**src/rtl/pattern_pkg.sv**
```systemverilog
// Shared constants and loader state encoding for the pattern buffer and its serial loader.
// Buffer geometry here must match the pattern buffer instance.
package pattern_pkg;

   localparam int PB_WIDTH = 8;
   localparam int PB_SIZE  = 32;
   localparam int PB_BITS  = PB_WIDTH * PB_SIZE;

   typedef enum logic [1:0] {
      IDLE  = 2'd0,
      FETCH = 2'd1,
      SHIFT = 2'd2,
      DONE  = 2'd3
   } loader_state_t;

endpackage

```
**src/rtl/pattern_loader_serdes_byte.sv**
```systemverilog
// One-byte serializer/deserializer: parallel load, MSB-first shift out, LSB-side capture in.
// Latency: byte shifted out and captured over WIDTH shift cycles; no backpressure, shift is caller-gated.
module serdes_byte
   import pattern_pkg::*;
#(
   parameter int WIDTH = PB_WIDTH
) (
   input  logic             clk,
   input  logic             rst,
   input  logic             load,
   input  logic             shift,
   input  logic [WIDTH-1:0] par_in,
   input  logic             ser_in,
   output logic             ser_out,
   output logic             last,
   output logic [WIDTH-1:0] par_out
);

   localparam int CW = (WIDTH > 1) ? $clog2(WIDTH) : 1;

   logic [WIDTH-1:0] sreg;
   logic [WIDTH-1:0] rsreg;
   logic [CW-1:0]    bit_cnt;

   always_ff @(posedge clk or posedge rst) begin
      if (rst) begin
         sreg    <= '0;
         rsreg   <= '0;
         bit_cnt <= '0;
      end else if (load) begin
         sreg    <= par_in;
         bit_cnt <= '0;
      end else if (shift) begin
         sreg    <= sreg << 1;
         rsreg   <= {rsreg[WIDTH-2:0], ser_in};
         bit_cnt <= bit_cnt + CW'(1);
      end
   end

   assign ser_out = sreg[WIDTH-1];
   assign last    = shift && (bit_cnt == CW'(WIDTH - 1));
   // Includes the bit being sampled this cycle so the byte is complete on the last shift.
   assign par_out = {rsreg[WIDTH-2:0], ser_in};

endmodule

```
**src/rtl/pattern_loader.sv**
```systemverilog
// Streams a full image into the pattern buffer serial chain while returning the old image bytes.
// Latency: handshake n -> ssel n+1..n+WIDTH, rd_valid n+WIDTH+1; load_valid low stalls in FETCH with ssel low.
module pattern_loader
   import pattern_pkg::*;
#(
   parameter int BUFFER_WIDTH = PB_WIDTH,
   parameter int BUFFER_SIZE  = PB_SIZE
) (
   input  logic                    clk,
   input  logic                    rst,
   input  logic                    start,
   input  logic [BUFFER_WIDTH-1:0] load_data,
   input  logic                    load_valid,
   output logic                    load_ready,
   output logic                    ssel,
   output logic                    sin,
   input  logic                    sout,
   output logic [BUFFER_WIDTH-1:0] rd_data,
   output logic                    rd_valid,
   output logic                    busy,
   output logic                    done
);

   localparam int BCW = $clog2(BUFFER_SIZE) + 1;

   loader_state_t         state_q;
   loader_state_t         state_d;
   logic [BCW-1:0]        byte_cnt;
   logic [BCW-1:0]        byte_cnt_nxt;
   logic                  fetch_hs;
   logic                  shift_en;
   logic                  byte_last;
   logic [BUFFER_WIDTH-1:0] byte_rd;

   assign fetch_hs     = (state_q == FETCH) && load_valid;
   assign shift_en     = (state_q == SHIFT);
   assign byte_cnt_nxt = byte_cnt + BCW'(1);

   serdes_byte #(
      .WIDTH (BUFFER_WIDTH)
   ) u_serdes (
      .clk     (clk),
      .rst     (rst),
      .load    (fetch_hs),
      .shift   (shift_en),
      .par_in  (load_data),
      .ser_in  (sout),
      .ser_out (sin),
      .last    (byte_last),
      .par_out (byte_rd)
   );

   always_ff @(posedge clk or posedge rst) begin
      if (rst) begin
         state_q <= IDLE;
      end else begin
         state_q <= state_d;
      end
   end

   always_comb begin
      state_d = state_q;
      case (state_q)
         IDLE:    if (start) state_d = FETCH;
         FETCH:   if (load_valid) state_d = SHIFT;
         SHIFT: begin
            if (byte_last) begin
               state_d = (byte_cnt_nxt == BCW'(BUFFER_SIZE)) ? DONE : FETCH;
            end
         end
         DONE:    state_d = IDLE;
         default: state_d = IDLE;
      endcase
   end

   always_ff @(posedge clk or posedge rst) begin
      if (rst) begin
         byte_cnt <= '0;
         rd_data  <= '0;
         rd_valid <= 1'b0;
      end else begin
         rd_valid <= 1'b0;
         if (state_q == IDLE) begin
            byte_cnt <= '0;
         end else if (byte_last) begin
            byte_cnt <= byte_cnt_nxt;
            rd_data  <= byte_rd;
            rd_valid <= 1'b1;
         end
      end
   end

   // Outputs decode from state only; sin comes straight from the serializer flop.
   assign ssel       = (state_q == SHIFT);
   assign load_ready = (state_q == FETCH);
   assign busy       = (state_q != IDLE);
   assign done       = (state_q == DONE);

endmodule

```
**config.mk**
```make
export PLATFORM = ihp-sg13g2
export DESIGN_NAME = pattern_loader
export DESIGN_NICKNAME = d
export VERILOG_FILES = /design/src/rtl/pattern_pkg.sv /design/src/rtl/pattern_loader_serdes_byte.sv /design/src/rtl/pattern_loader.sv
export SDC_FILE = /design/constraint.sdc
export NUM_CORES = 1
export LEC_CHECK = 0
export ABC_CLOCK_PERIOD_IN_PS = 1300
export BUFFER_PORTS_ARGS = -buffer_cell sg13g2_buf_2
export CAP_MARGIN = 5
export CORE_AREA = 25 25 101 96
export DETAILED_ROUTE_END_ITERATION = 8
export DIE_AREA = 0 0 126 121
export PLACE_DENSITY = 0.84
export SYNTH_ARGS = -nofsm -noshare
export SYNTH_HDL_FRONTEND = slang
export SYNTH_SLANG_ARGS = --single-unit
```
**constraint.sdc**
```tcl
create_clock -name clk -period 1.3 [get_ports clk]
set_input_delay 0 -clock clk [delete_from_list [all_inputs] [get_ports clk]]
set_output_delay 0 -clock clk [all_outputs]
set_load 0.02 [all_outputs]
```
Word level (Yosys, flattened, before mapping)
Cells that the tools add are included.

word-level totals
  input bits = 13
  word-level logic and storage cells = 41
  output and inout port bits = 14
  register bits after elaboration = 35

operators by class
  reduce and logical (&&, ||, !) cells = 9
  add/subtract/negate cells = 2
  muxes and demuxes = 13
  bitwise logic cells = 2
  equality and inequality tests = 8

operator list
  operator             number
  $mux 8               2
  $mux 6               2
  $mux 2               4
  $pmux 2 s4           1
  $add 6x1->6 const B  1
  $eq 6x6->1 const B   1
  $mux 3               2
  $ne 2x2->1 const B   3
  $reduce_bool 2->1    3
  $eq 2x2->1 const B   2
  $reduce_and 2->1     2
  $add 3x1->3 const B  1
  $eq 3x3->1 const B   1
  $reduce_and 3->1     1
  $eq 2x1->1 const B   1
  $logic_and 1x1->1    2
  $logic_not 2->1      1
  $mux 1               2
  $not 1->1            2

Depth between registers and ports, before layout
Gate-level depths: netlist (run 1).

  depth after elaboration = 5
  depth in mapped cells = 7
  gate-level depth less buffers = 6

Modules after synthesis
Synthesis (run 1) repeated with hierarchy kept, for this count alone.

unflattened totals
  cells, all modules = 138
  area, all modules = 2877.6 sq um

by module, submodules not included
  module          times used  area each (sq um)  seq. area each (sq um)  cells each
  serdes_byte     1           1513.2             881.8                   74
  pattern_loader  1           1364.4             832.8                   64

Least setup slack after synthesis (run 1)
Ideal clock, no wire load.

  path type = reg2reg
  start = register state_q[0]
  end = register rd_data[0]
  cell stages (with the launch flop) = 7
  library setup time = 122 ps
  required time = 1178 ps
  data arrival time = 772 ps
  clock period less this slack = 894 ps
  setup slack = 406 ps
  buffers on the path = 2
  cells stage by stage = dfrbpq_1 > nand2b_1 > buf_4 > inv_8 > nand2_2 > buf_4 > mux2_1

between the ends
  word-level cells in the longest chain between the ends = 3
  elaborated cells between the ends (all ways) = 5
  classes of those cells = eq/ne: 1; bitwise: 1; reduce/logical: 3

ends and longest elaborated chain
  item                               line                              text
  start: declaration                 pattern_loader.sv:26              loader_state_t state_q;
  start signal: assignment           pattern_loader.sv:57              state_q <= state_d;
  $eq 2x2->1                         n/a
  via ssel                           pattern_loader.sv:15              output logic ssel,
  $logic_and 1x1->1                  pattern_loader_serdes_byte.sv:41  assign last = shift && (bit_cnt == CW'(WIDTH - 1));
  $reduce_and 2->1 (no source line)  n/a
  end signal: assignment             pattern_loader.sv:87              rd_data <= byte_rd;
  end: declaration                   pattern_loader.sv:18              output logic [BUFFER_WIDTH-1:0] rd_data,

The timed path passes the listed nets, and every way through them passes these cells.
A chain may end at the register's enable or synchronous reset.

Final worst setup path (run 1)
  start = register state_q[0]
  end = register rd_data[1]

between the ends
  word-level cells in the longest chain between the ends = 3
  elaborated cells between the ends (all ways) = 5
  classes of those cells = eq/ne: 1; bitwise: 1; reduce/logical: 3

ends and longest elaborated chain
  item                                            line
  $eq 2x2->1 or $logic_not 2->1 (tied branches)   pattern_loader.sv:36, pattern_loader.sv:83
  $logic_and 1x1->1 or $not 1->1 (tied branches)  n/a
  $reduce_and 2->1 (no source line) (*)           n/a

Mark *: on every way between the ends. The rest lies on a longest branch, timed or not.

==> flow_summary_export.csv, run 1 <==
group,metric,value,unit
status,status,"completed",
cts,cts_made_buffers,9,
die,rows,18,
logic_synthesis,ys_seq_elements,35,
sta,worst_hold_slack,0.0182,ns
sta,fin_skew,0.00763,ns
sta,maxSlewViolCount,0,
logic_synthesis,synth_top_cells_by_count,"mux2_1, dfrbpq_1, nand2_1",
sta,fin_crit_sh,84.7,%
logic_synthesis,synthCells,136,
route,wl,4.99,mm
sta,tightestPinTransition,0.230,ns
route,metal3_length,1.90,mm
worst_setup_path,r2r_setup_slack,0.20,ns
layout,n_antenna_cell,0,
sta,fmax,908,MHz
route,route.metal4.wl,98,µm
worst_setup_path,endpoint,"rd_data[1]",
die,die_y,121,µm
worst_setup_path,worstSetupEndpointType,"flip-flop",
layout,fill_cells,249,
power,ir_drop,5360,µV
layout,utilization,66.9,%
die,die-area,0.0152,mm²
sta,setup_tns,0,ns
die,initial_core_util,58.1,%
sta,finalCriticalPeriod,1.10,ns
power,p_leak,125,nW
logic_synthesis,ys_types,24,
sta,hold_viol,0,
layout,stdcell_count,184,
sta,setup-violations-final,0,
layout,drive_gt1_share,22.3,%
cts,clk_path_buf_depth,2,
cts,cts_sinks,35,
worst_setup_path,r2r-start,"state_q[0]",
place,port-buffer-count,26,
die,taps,0,
route,postRouteAntennaNets,0,
logic_synthesis,ys_warn_count,1,
layout,synthToLayoutAreaGrowth,15.3,%
worst_hold_path,hp-class,"input port to flip-flop",
power,powerDensity,996,mW/mm²
worst_setup_path,worstPathArrival,1.20,ns
worst_setup_path,worstPathMaxFanout,8,
route,initialDrtViolationCount,85,
cts,cts_tree,"done",
global_routing,grt_start_max_net_pins,9,
global_routing,overflow,0,
place,dp.cells,169,
route,wl_per_cell,27.1,µm
die,core_area,0.00513,mm²
sta,maxSlewHeadroom,90.8,%
cts,path_clk_slew,0.04,ns
cts,clock_latency,0.22,ns
worst_setup_path,startpoint_type,"flip-flop",
logic_synthesis,avgSynthCellArea,21.9,µm²
worst_setup_path,crit_type,"flip-flop to flip-flop",
worst_setup_path,setup.worst_path.start,"state_q[0]",
cts,htree_levels,3,
logic_synthesis,synth_area_leaders,"dfrbpq_1, mux2_1, nand2_1",
sta,rsz0062_at_grt,"no",
logic_synthesis,syn_nets,149,
worst_setup_path,path_cells,"nand2b_1, inv_8, nand2_2, buf_1, mux2_1",
route,drcViolationCount,0,
route,vias_per_cell,6.08,
logic_synthesis,synth.top_cell.area_share,57.6,%
place,dp_hpwl,3.94,mm
logic_synthesis,synth_ff_type,"dfrbpq_1",
die,die_w,126,µm
worst_setup_path,cp_slowest_cell,"dfrbpq_1",
global_routing,grt_pass1_vias,1168,
logic_synthesis,synth_top_area_cell,"dfrbpq_1",
global_routing,grt_pass1_wl,8.07,mm
worst_setup_path,reg2reg_depth,5,
worst_setup_path,crit_path_max_incr_delay,0.24,ns
worst_setup_path,r2r-end,"rd_data[1]",
route,wl_metal2,2.99,mm
route,firstDrtPassIters,4,
cts,cts_setup_buffers,0,
logic_synthesis,yosys.cell_count.top_type,"mux2_1",
logic_synthesis,synth_seq_area_share,57.6,%
place,place.gp.congestion,0.505,
die,pin_count,27,
run,cap_violations,0,
route,vias,1118,
global_routing,track_usage,4.97,%
layout,fin_nets,194,
sta,drv_fanout,0,
worst_setup_path,required,1.40,ns
global_routing,antenna_found_initial,0,
cts,clock-root-buffer,"buf_4",
logic_synthesis,synth_area,0.00298,mm²
metrics by stage:
stage               total power [W]  cell area [µm²]  setup slack [ns]
floorplan                   0.00267             2980             0.406
global placement            0.00285             3260             0.250
detailed placement          0.00292             3260             0.194
CTS                         0.00344             3430             0.189
global route                0.00360             3430             0.114
finish                      0.00342             3430             0.198
metal layers:
layer | vias to the layer above | share of wire, % | GRT usage (%)
Metal5 | - | 0 | 0
Metal4 | 0 | 2.0 | 0
Metal3 | 23 | 38 | 6.87
Metal2 | 494 | 60 | 13.9
Metal1 | 601 | - | -
cell type report:
cell class,count,area [µm²],share of cell area [%]
Multi-Input combinational cell,88,1150,33.6
Clock buffer,9,131,3.81
Inverter,8,58.1,1.69
Clock inverter,5,27.2,0.793
Timing Repair Buffer,39,348,10.1
Sequential cell,35,1710,49.9
worst min-delay path by stage:
stage / start / cells after the start / to
2_1_floorplan: sout / 1 / u_serdes.rsreg[0]
3_3_place_gp: sout / 2 / u_serdes.rsreg[0]
3_5_place_dp: sout / 2 / u_serdes.rsreg[0]
4_1_cts: start / 3 / state_q[1]
5_1_grt: start / 3 / state_q[1]
6_report: start / 3 / state_q[1]
logic make-up (layout without fill, tap and decap cells):
logic type / after synthesis / after routing / share of synthesized area (%)
simple gates: 31 / 31 / 9.02
compound gates: 18 / 18 / 6.34
xor+xnor: 3 / 3 / 1.46
flops: 35 / 35 / 57.6
buf+inv: 13 / 61 / 3.66
mux: 36 / 36 / 21.9
placed cells by master (no fill, tap or decap), types with 4 or more instances in the layout:
| master | synthesis | layout |
|---|---|---|
| buf_2 | 0 | 27 |
| nand2_1 | 10 | 10 |
| dfrbpq_1 | 35 | 35 |
| o21ai_1 | 7 | 7 |
| inv_1 | 6 | 11 |
| buf_4 | 2 | 10 |
| a21oi_1 | 4 | 4 |
| nor2_1 | 5 | 5 |
| mux2_1 | 36 | 36 |
| buf_1 | 3 | 10 |
power by group:
group | switching, W | internal [W]
clock | 0.000258 | 0.000265
combinational | 0.000394 | 0.000493
sequential | 0.000149 | 0.00186
sequential cells by signal, summed over array words and instances, names as in the netlist:
name	count
state_q	2
u_serdes.sreg	8
u_serdes.rsreg	7
byte_cnt	6
u_serdes.bit_cnt	3
rd_valid	1
rd_data	8
critical path, delay by kind of cell, from the launching register on:
family                 cells  cell delay (ns)
AND/OR/NAND/NOR            2             0.30
buffers and inverters      2             0.27
flip-flops                 1             0.24
multiplexers               1             0.18
what timing repair did:
item                                   4_1_cts  5_1_grt
hold buffers                                 1        0
gates resized for setup                      0        0
endpoints found under the hold margin        2        0
No activity file was read; power rests on OpenSTA's default activity.
==> run 2, diff against run 1 <==
--- a/config.mk
+++ b/config.mk
@@ -5,13 +5,13 @@
 export SDC_FILE = /design/constraint.sdc
 export NUM_CORES = 1
 export LEC_CHECK = 0
-export ABC_CLOCK_PERIOD_IN_PS = 1300
+export ABC_CLOCK_PERIOD_IN_PS = 1000
 export BUFFER_PORTS_ARGS = -buffer_cell sg13g2_buf_2
 export CAP_MARGIN = 5
-export CORE_AREA = 25 25 101 96
+export CORE_AREA = 25 25 108 103
 export DETAILED_ROUTE_END_ITERATION = 8
-export DIE_AREA = 0 0 126 121
-export PLACE_DENSITY = 0.84
+export DIE_AREA = 0 0 133 128
+export PLACE_DENSITY = 0.74
 export SYNTH_ARGS = -nofsm -noshare
 export SYNTH_HDL_FRONTEND = slang
 export SYNTH_SLANG_ARGS = --single-unit
==> constraint.sdc (replaced) <==
create_clock -name clk -period 1 [get_ports clk]
set_input_delay 0 -clock clk [delete_from_list [all_inputs] [get_ports clk]]
set_output_delay 0 -clock clk [all_outputs]
set_load 0.02 [all_outputs]
==> flow_summary_export.csv, run 2 (same netlist as run 1, synthesis figures left out) <==
group,metric,value,unit
global_routing,grt_pass1_vias,1219,
sta,tightestPinTransition,0.230,ns
route,firstDrtPassIters,4,
sta,fmax,1090,MHz
layout,n_antenna_cell,0,
worst_setup_path,required,1.10,ns
route,wl_per_cell,25.8,µm
cts,clk_path_buf_depth,2,
route,postRouteAntennaNets,0,
run,cap_violations,0,
power,powerDensity,1270,mW/mm²
layout,synthToLayoutAreaGrowth,18.1,%
cts,cts_tree,"done",
place,dp_hpwl,3.93,mm
place,port-buffer-count,26,
die,die-area,0.0170,mm²
power,p_leak,192,nW
global_routing,track_usage,4.35,%
sta,maxSlewHeadroom,90.8,%
route,initialDrtViolationCount,78,
sta,fin_skew,0.00402,ns
layout,fill_cells,326,
worst_setup_path,worstPathMaxFanout,6,
worst_setup_path,worstSetupEndpointType,"flip-flop",
worst_hold_path,hp-class,"input port to flip-flop",
route,wl,4.93,mm
sta,rsz0062_at_grt,"no",
cts,clock-root-buffer,"buf_4",
die,die_y,128,µm
global_routing,grt_start_max_net_pins,9,
layout,mostFrequentLayoutCell,"mux2_1",
worst_setup_path,startpoint_type,"flip-flop",
die,die_w,133,µm
sta,hold_viol,0,
die,taps,0,
cts,cts_sinks,35,
layout,drive_gt1_share,23.6,%
layout,utilization,56.3,%
die,rows,20,
die,initial_core_util,47.7,%
global_routing,antenna_found_initial,0,
layout,final_cell_mix,"mux2_1, dfrbpq_1, buf_2, buf_1",
global_routing,grt_pass1_wl,8.02,mm
cts,clock_latency,0.22,ns
sta,fin_crit_sh,92.2,%
worst_setup_path,worstPathArrival,1.03,ns
sta,drv_fanout,0,
sta,setup_tns,0,ns
sta,maxSlewViolCount,0,
place,place.gp.congestion,0.480,
route,drcViolationCount,0,
cts,path_clk_slew,0.04,ns
cts,htree_levels,3,
sta,setup-violations-final,0,
route,vias_per_cell,5.89,
global_routing,overflow,0,
sta,finalCriticalPeriod,0.922,ns
power,ir_drop,11500,µV
worst_setup_path,crit_type,"flip-flop to flip-flop",
status,status,"completed",
route,vias,1125,
layout,top_regs,"rd_data (8), u_serdes.sreg (8), u_serdes.rsreg (7)",
die,pin_count,27,
die,core_area,0.00624,mm²
layout,fin_nets,201,
cts,cts_setup_buffers,0,
cts,cts_made_buffers,9,
==> run 2: changes by cell type in the layout (fill, tap and decap cells not counted) <==
cell | previous run | this run
buf_4 | 10 | 11
nand2b_1 | 3 | 2
nor3_2 | 0 | 1
nand2b_2 | 0 | 1
nand2_1 | 10 | 9
dlygate4sd3_1 | 1 | 2
nand2_2 | 1 | 2
buf_1 | 10 | 15
nor3_1 | 3 | 2
==> run 2: final timing paths <==
path                       slack [ns]    startpoint           endpoint  cells after the start
hold / removal                   0.06  load_data[4]   u_serdes.sreg[4]                      3
hold reg to reg                  0.31   byte_cnt[4]        byte_cnt[4]                      1
min in group asynchronous        0.09           rst  u_serdes.rsreg[4]                      2
max in group asynchronous        0.60           rst   u_serdes.sreg[6]                      4
setup / recovery                 0.08   byte_cnt[0]        byte_cnt[5]                      4
setup reg to reg                 0.08   byte_cnt[0]        byte_cnt[5]                      4
==> run 2: where the power goes <==
part	total (W)	internal (W)	switching [W]
Sequential	0.00258	0.00242	0.000167
Clock	0.000665	0.000344	0.000321
Combinational	0.00123	0.000681	0.000549
==> run 2: layout make-up <==
cell class	instances	area, µm²	share of cell area, %
inverter	8	58.1	1.65
clock inverter	5	27.2	0.774
clock buffer	9	131	3.72
multi-input combinational	88	1170	33.3
sequential	35	1710	48.8
timing repair buffer	46	415	11.8
==> run 2: routing by layer <==
layer	routed length [µm]	global-route usage [%]	vias up
Metal3	1910	5.92	11
Metal5	0	0	-
Metal2	2980	12.3	499
Metal1	-	-	615
Metal4	39	0	0
==> run 2: per-stage QoR <==
stage                     setup WS [ns]  std cells  hold slack [ns]  power (W)  area (µm²)
after floorplan                   0.106        136            0.129    0.00347        2980
after global routing             0.0188        191           0.0527    0.00473        3520
final                            0.0784        191           0.0630    0.00448        3520
after global placement           0.0993        175            0.208    0.00376        3310
after CTS                        0.0285        191           0.0538    0.00450        3500
after detailed placement         0.0437        175            0.208    0.00382        3310
==> run 2: timing repair <==
item,4_1_cts,5_1_grt
gates resized for setup,0,3
hold endpoints to repair,3,0
setup endpoints to repair,0,11
hold buffers,2,0
==> run 2: critical path: stages (launching register included) <==
cell and delay, ns:
dfrbpq_1 0.25, and4_1 0.22, nand4_1 0.15, xnor2_1 0.09, and2_1 0.10
==> run 3, diff against run 2 <==
--- a/config.mk
+++ b/config.mk
@@ -8,9 +8,9 @@
 export ABC_CLOCK_PERIOD_IN_PS = 1000
 export BUFFER_PORTS_ARGS = -buffer_cell sg13g2_buf_2
 export CAP_MARGIN = 5
-export CORE_AREA = 25 25 108 103
+export CORE_AREA = 20 20 103 98
 export DETAILED_ROUTE_END_ITERATION = 8
-export DIE_AREA = 0 0 133 128
+export DIE_AREA = 0 0 123 118
 export PLACE_DENSITY = 0.74
 export SYNTH_ARGS = -nofsm -noshare
 export SYNTH_HDL_FRONTEND = slang
==> flow_summary_export.csv, run 3 (same netlist as run 1, synthesis figures left out) <==
group,metric,value,unit
die,initial_core_util,50.2,%
route,vias_per_cell,5.78,
sta,maxSlewHeadroom,90.8,%
layout,synthToLayoutAreaGrowth,18.0,%
route,vias,1098,
cts,cts_setup_buffers,0,
global_routing,grt_start_max_net_pins,9,
global_routing,antenna_found_initial,0,
cts,cts_made_buffers,9,
worst_setup_path,path_cells,"nand2b_2, buf_2, nor3_1, o21ai_1, o21ai_1",
place,port-buffer-count,26,
die,taps,0,
layout,utilization,59.2,%
power,p_leak,173,nW
route,postRouteAntennaNets,0,
sta,maxSlewViolCount,0,
cts,htree_levels,3,
route,route.metal4.wl,17,µm
cts,clk_path_buf_depth,2,
worst_setup_path,crit_type,"flip-flop to flip-flop",
layout,stdcell_count,190,
worst_setup_path,required,1.09,ns
die,die_y,118,µm
worst_setup_path,crit_path_max_incr_delay,0.18,ns
worst_setup_path,worstPathArrival,1.01,ns
route,metal3_length,1.87,mm
layout,drive_gt1_share,24.2,%
layout,top_regs,"rd_data (8), u_serdes.sreg (8), u_serdes.rsreg (7)",
sta,fin_crit_sh,91.9,%
route,wl,4.63,mm
route,wl_per_cell,24.4,µm
worst_hold_path,worstHoldStart,"load_data[0]",
layout,fin_area,0.00351,mm²
worst_hold_path,hp-class,"input port to flip-flop",
cts,path_clk_slew,0.04,ns
sta,finalCriticalPeriod,0.919,ns
route,firstDrtPassIters,4,
layout,final_cell_mix,"mux2_1, dfrbpq_1, buf_2, buf_1, buf_4",
worst_setup_path,startpoint_type,"flip-flop",
global_routing,overflow,0,
worst_setup_path,reg2reg_depth,5,
route,initialDrtViolationCount,96,
sta,drv_fanout,0,
layout,fin_nets,200,
cts,cts_tree,"done",
die,core_area,0.00593,mm²
worst_setup_path,r2r-end,"byte_cnt[1]",
sta,fin_skew,0.00418,ns
place,dpl_cell_area,0.00329,mm²
die,die_w,123,µm
worst_hold_path,timing.hold.worst_endpoint,"u_serdes.sreg[0]",
power,powerDensity,1270,mW/mm²
worst_setup_path,r2r-start,"state_q[0]",
place,dp.cells,174,
route,wl_metal2,2.74,mm
worst_hold_path,min_path_cells,5,
power,ir_drop,6740,µV
sta,tightestPinTransition,0.232,ns
layout,mostFrequentLayoutCell,"mux2_1",
global_routing,track_usage,4.68,%
run,cap_violations,0,
sta,hold_viol,0,
sta,fmax,1090,MHz
route,highest_layer,"Metal4",
cts,clock_latency,0.22,ns
global_routing,grt_pass1_wl,7.47,mm
layout,n_antenna_cell,0,
sta,setup-violations-final,0,
worst_setup_path,cp_slowest_cell,"dfrbpq_1",
cts,clock-root-buffer,"buf_4",
worst_setup_path,worstPathMaxFanout,8,
worst_setup_path,critPathMostFrequentCell,"o21ai_1",
die,die-area,0.0145,mm²
worst_setup_path,worstSetupEndpointType,"flip-flop",
place,dp_hpwl,3.60,mm
place,place.gp.congestion,0.504,
die,rows,19,
status,status,"completed",
die,pin_count,27,
sta,rsz0062_at_grt,"no",
worst_setup_path,r2r_setup_slack,0.08,ns
global_routing,grt_pass1_vias,1184,
cts,cts_sinks,35,
route,drcViolationCount,0,
[run 3: cell count changes in the layout (fill, tap and decap cells not counted), sizes merged]
cell	before	now
buf	53	52
[run 3: critical path: cells and delay by family, from the launching register on]
kind	cells	cell delay [ns]
simple gates	2	0.31
flops	1	0.18
buf+inv	1	0.16
compound gates	2	0.13
[run 3: final cells by class]
cell class | count | area [µm²]
Sequential cell | 35 | 1710
Inverter | 8 | 58.1
Clock buffer | 9 | 131
Multi-Input combinational cell | 88 | 1170
Fill cell | 306 | 2420
Timing Repair Buffer | 45 | 415
Clock inverter | 5 | 27.2
[run 3: metrics by stage]
step / total power [W] / setup slack [ns] / hold slack (ns) / setup TNS [ns]
after floorplan: 0.00347 / 0.106 / 0.129 / 0
after global placement: 0.00373 / 0.0219 / 0.198 / 0
after detailed placement: 0.00379 / -0.0107 / 0.213 / -0.0124
after CTS: 0.00446 / 0.0207 / 0.0471 / 0
after global routing: 0.00470 / 0.00212 / 0.0432 / 0
final: 0.00448 / 0.0808 / 0.0589 / 0
[run 3: how the worst max path moves through the flow]
| stage | depth (start not counted) | startpoint | to | slack [ns] |
|---|---|---|---|---|
| 2_1_floorplan | 6 | state_q[0] | rd_data[0] | 0.11 |
| 3_3_place_gp | 5 | state_q[0] | u_serdes.sreg[6] | 0.02 |
| 3_5_place_dp | 5 | state_q[0] | u_serdes.sreg[3] | -0.01 |
| 4_1_cts | 5 | state_q[1] | busy | 0.02 |
| 5_1_grt | 4 | byte_cnt[1] | byte_cnt[5] | 0.002 |
| 6_report | 5 | state_q[0] | byte_cnt[1] | 0.08 |
[run 3: report_power, final]
part           internal [W]  total (W)  switching (W)
Combinational      0.000698    0.00122       0.000525
Sequential          0.00242    0.00259       0.000169
Clock              0.000344   0.000668       0.000324
Total               0.00346    0.00448        0.00102
[run 3: routing by layer]
layer / track usage, % / vias to the layer above
Metal2: 12.2 / 483
Metal1: - / 611
Metal4: 0 / 0
Metal3: 7.21 / 4
Metal5: 0 / -
[run 3: what timing repair did]
item,CTS,global route
resized for setup,1,6
hold endpoints to repair,3,0
setup endpoints to repair,8,14
hold buffers,2,0
pin swaps,0,2
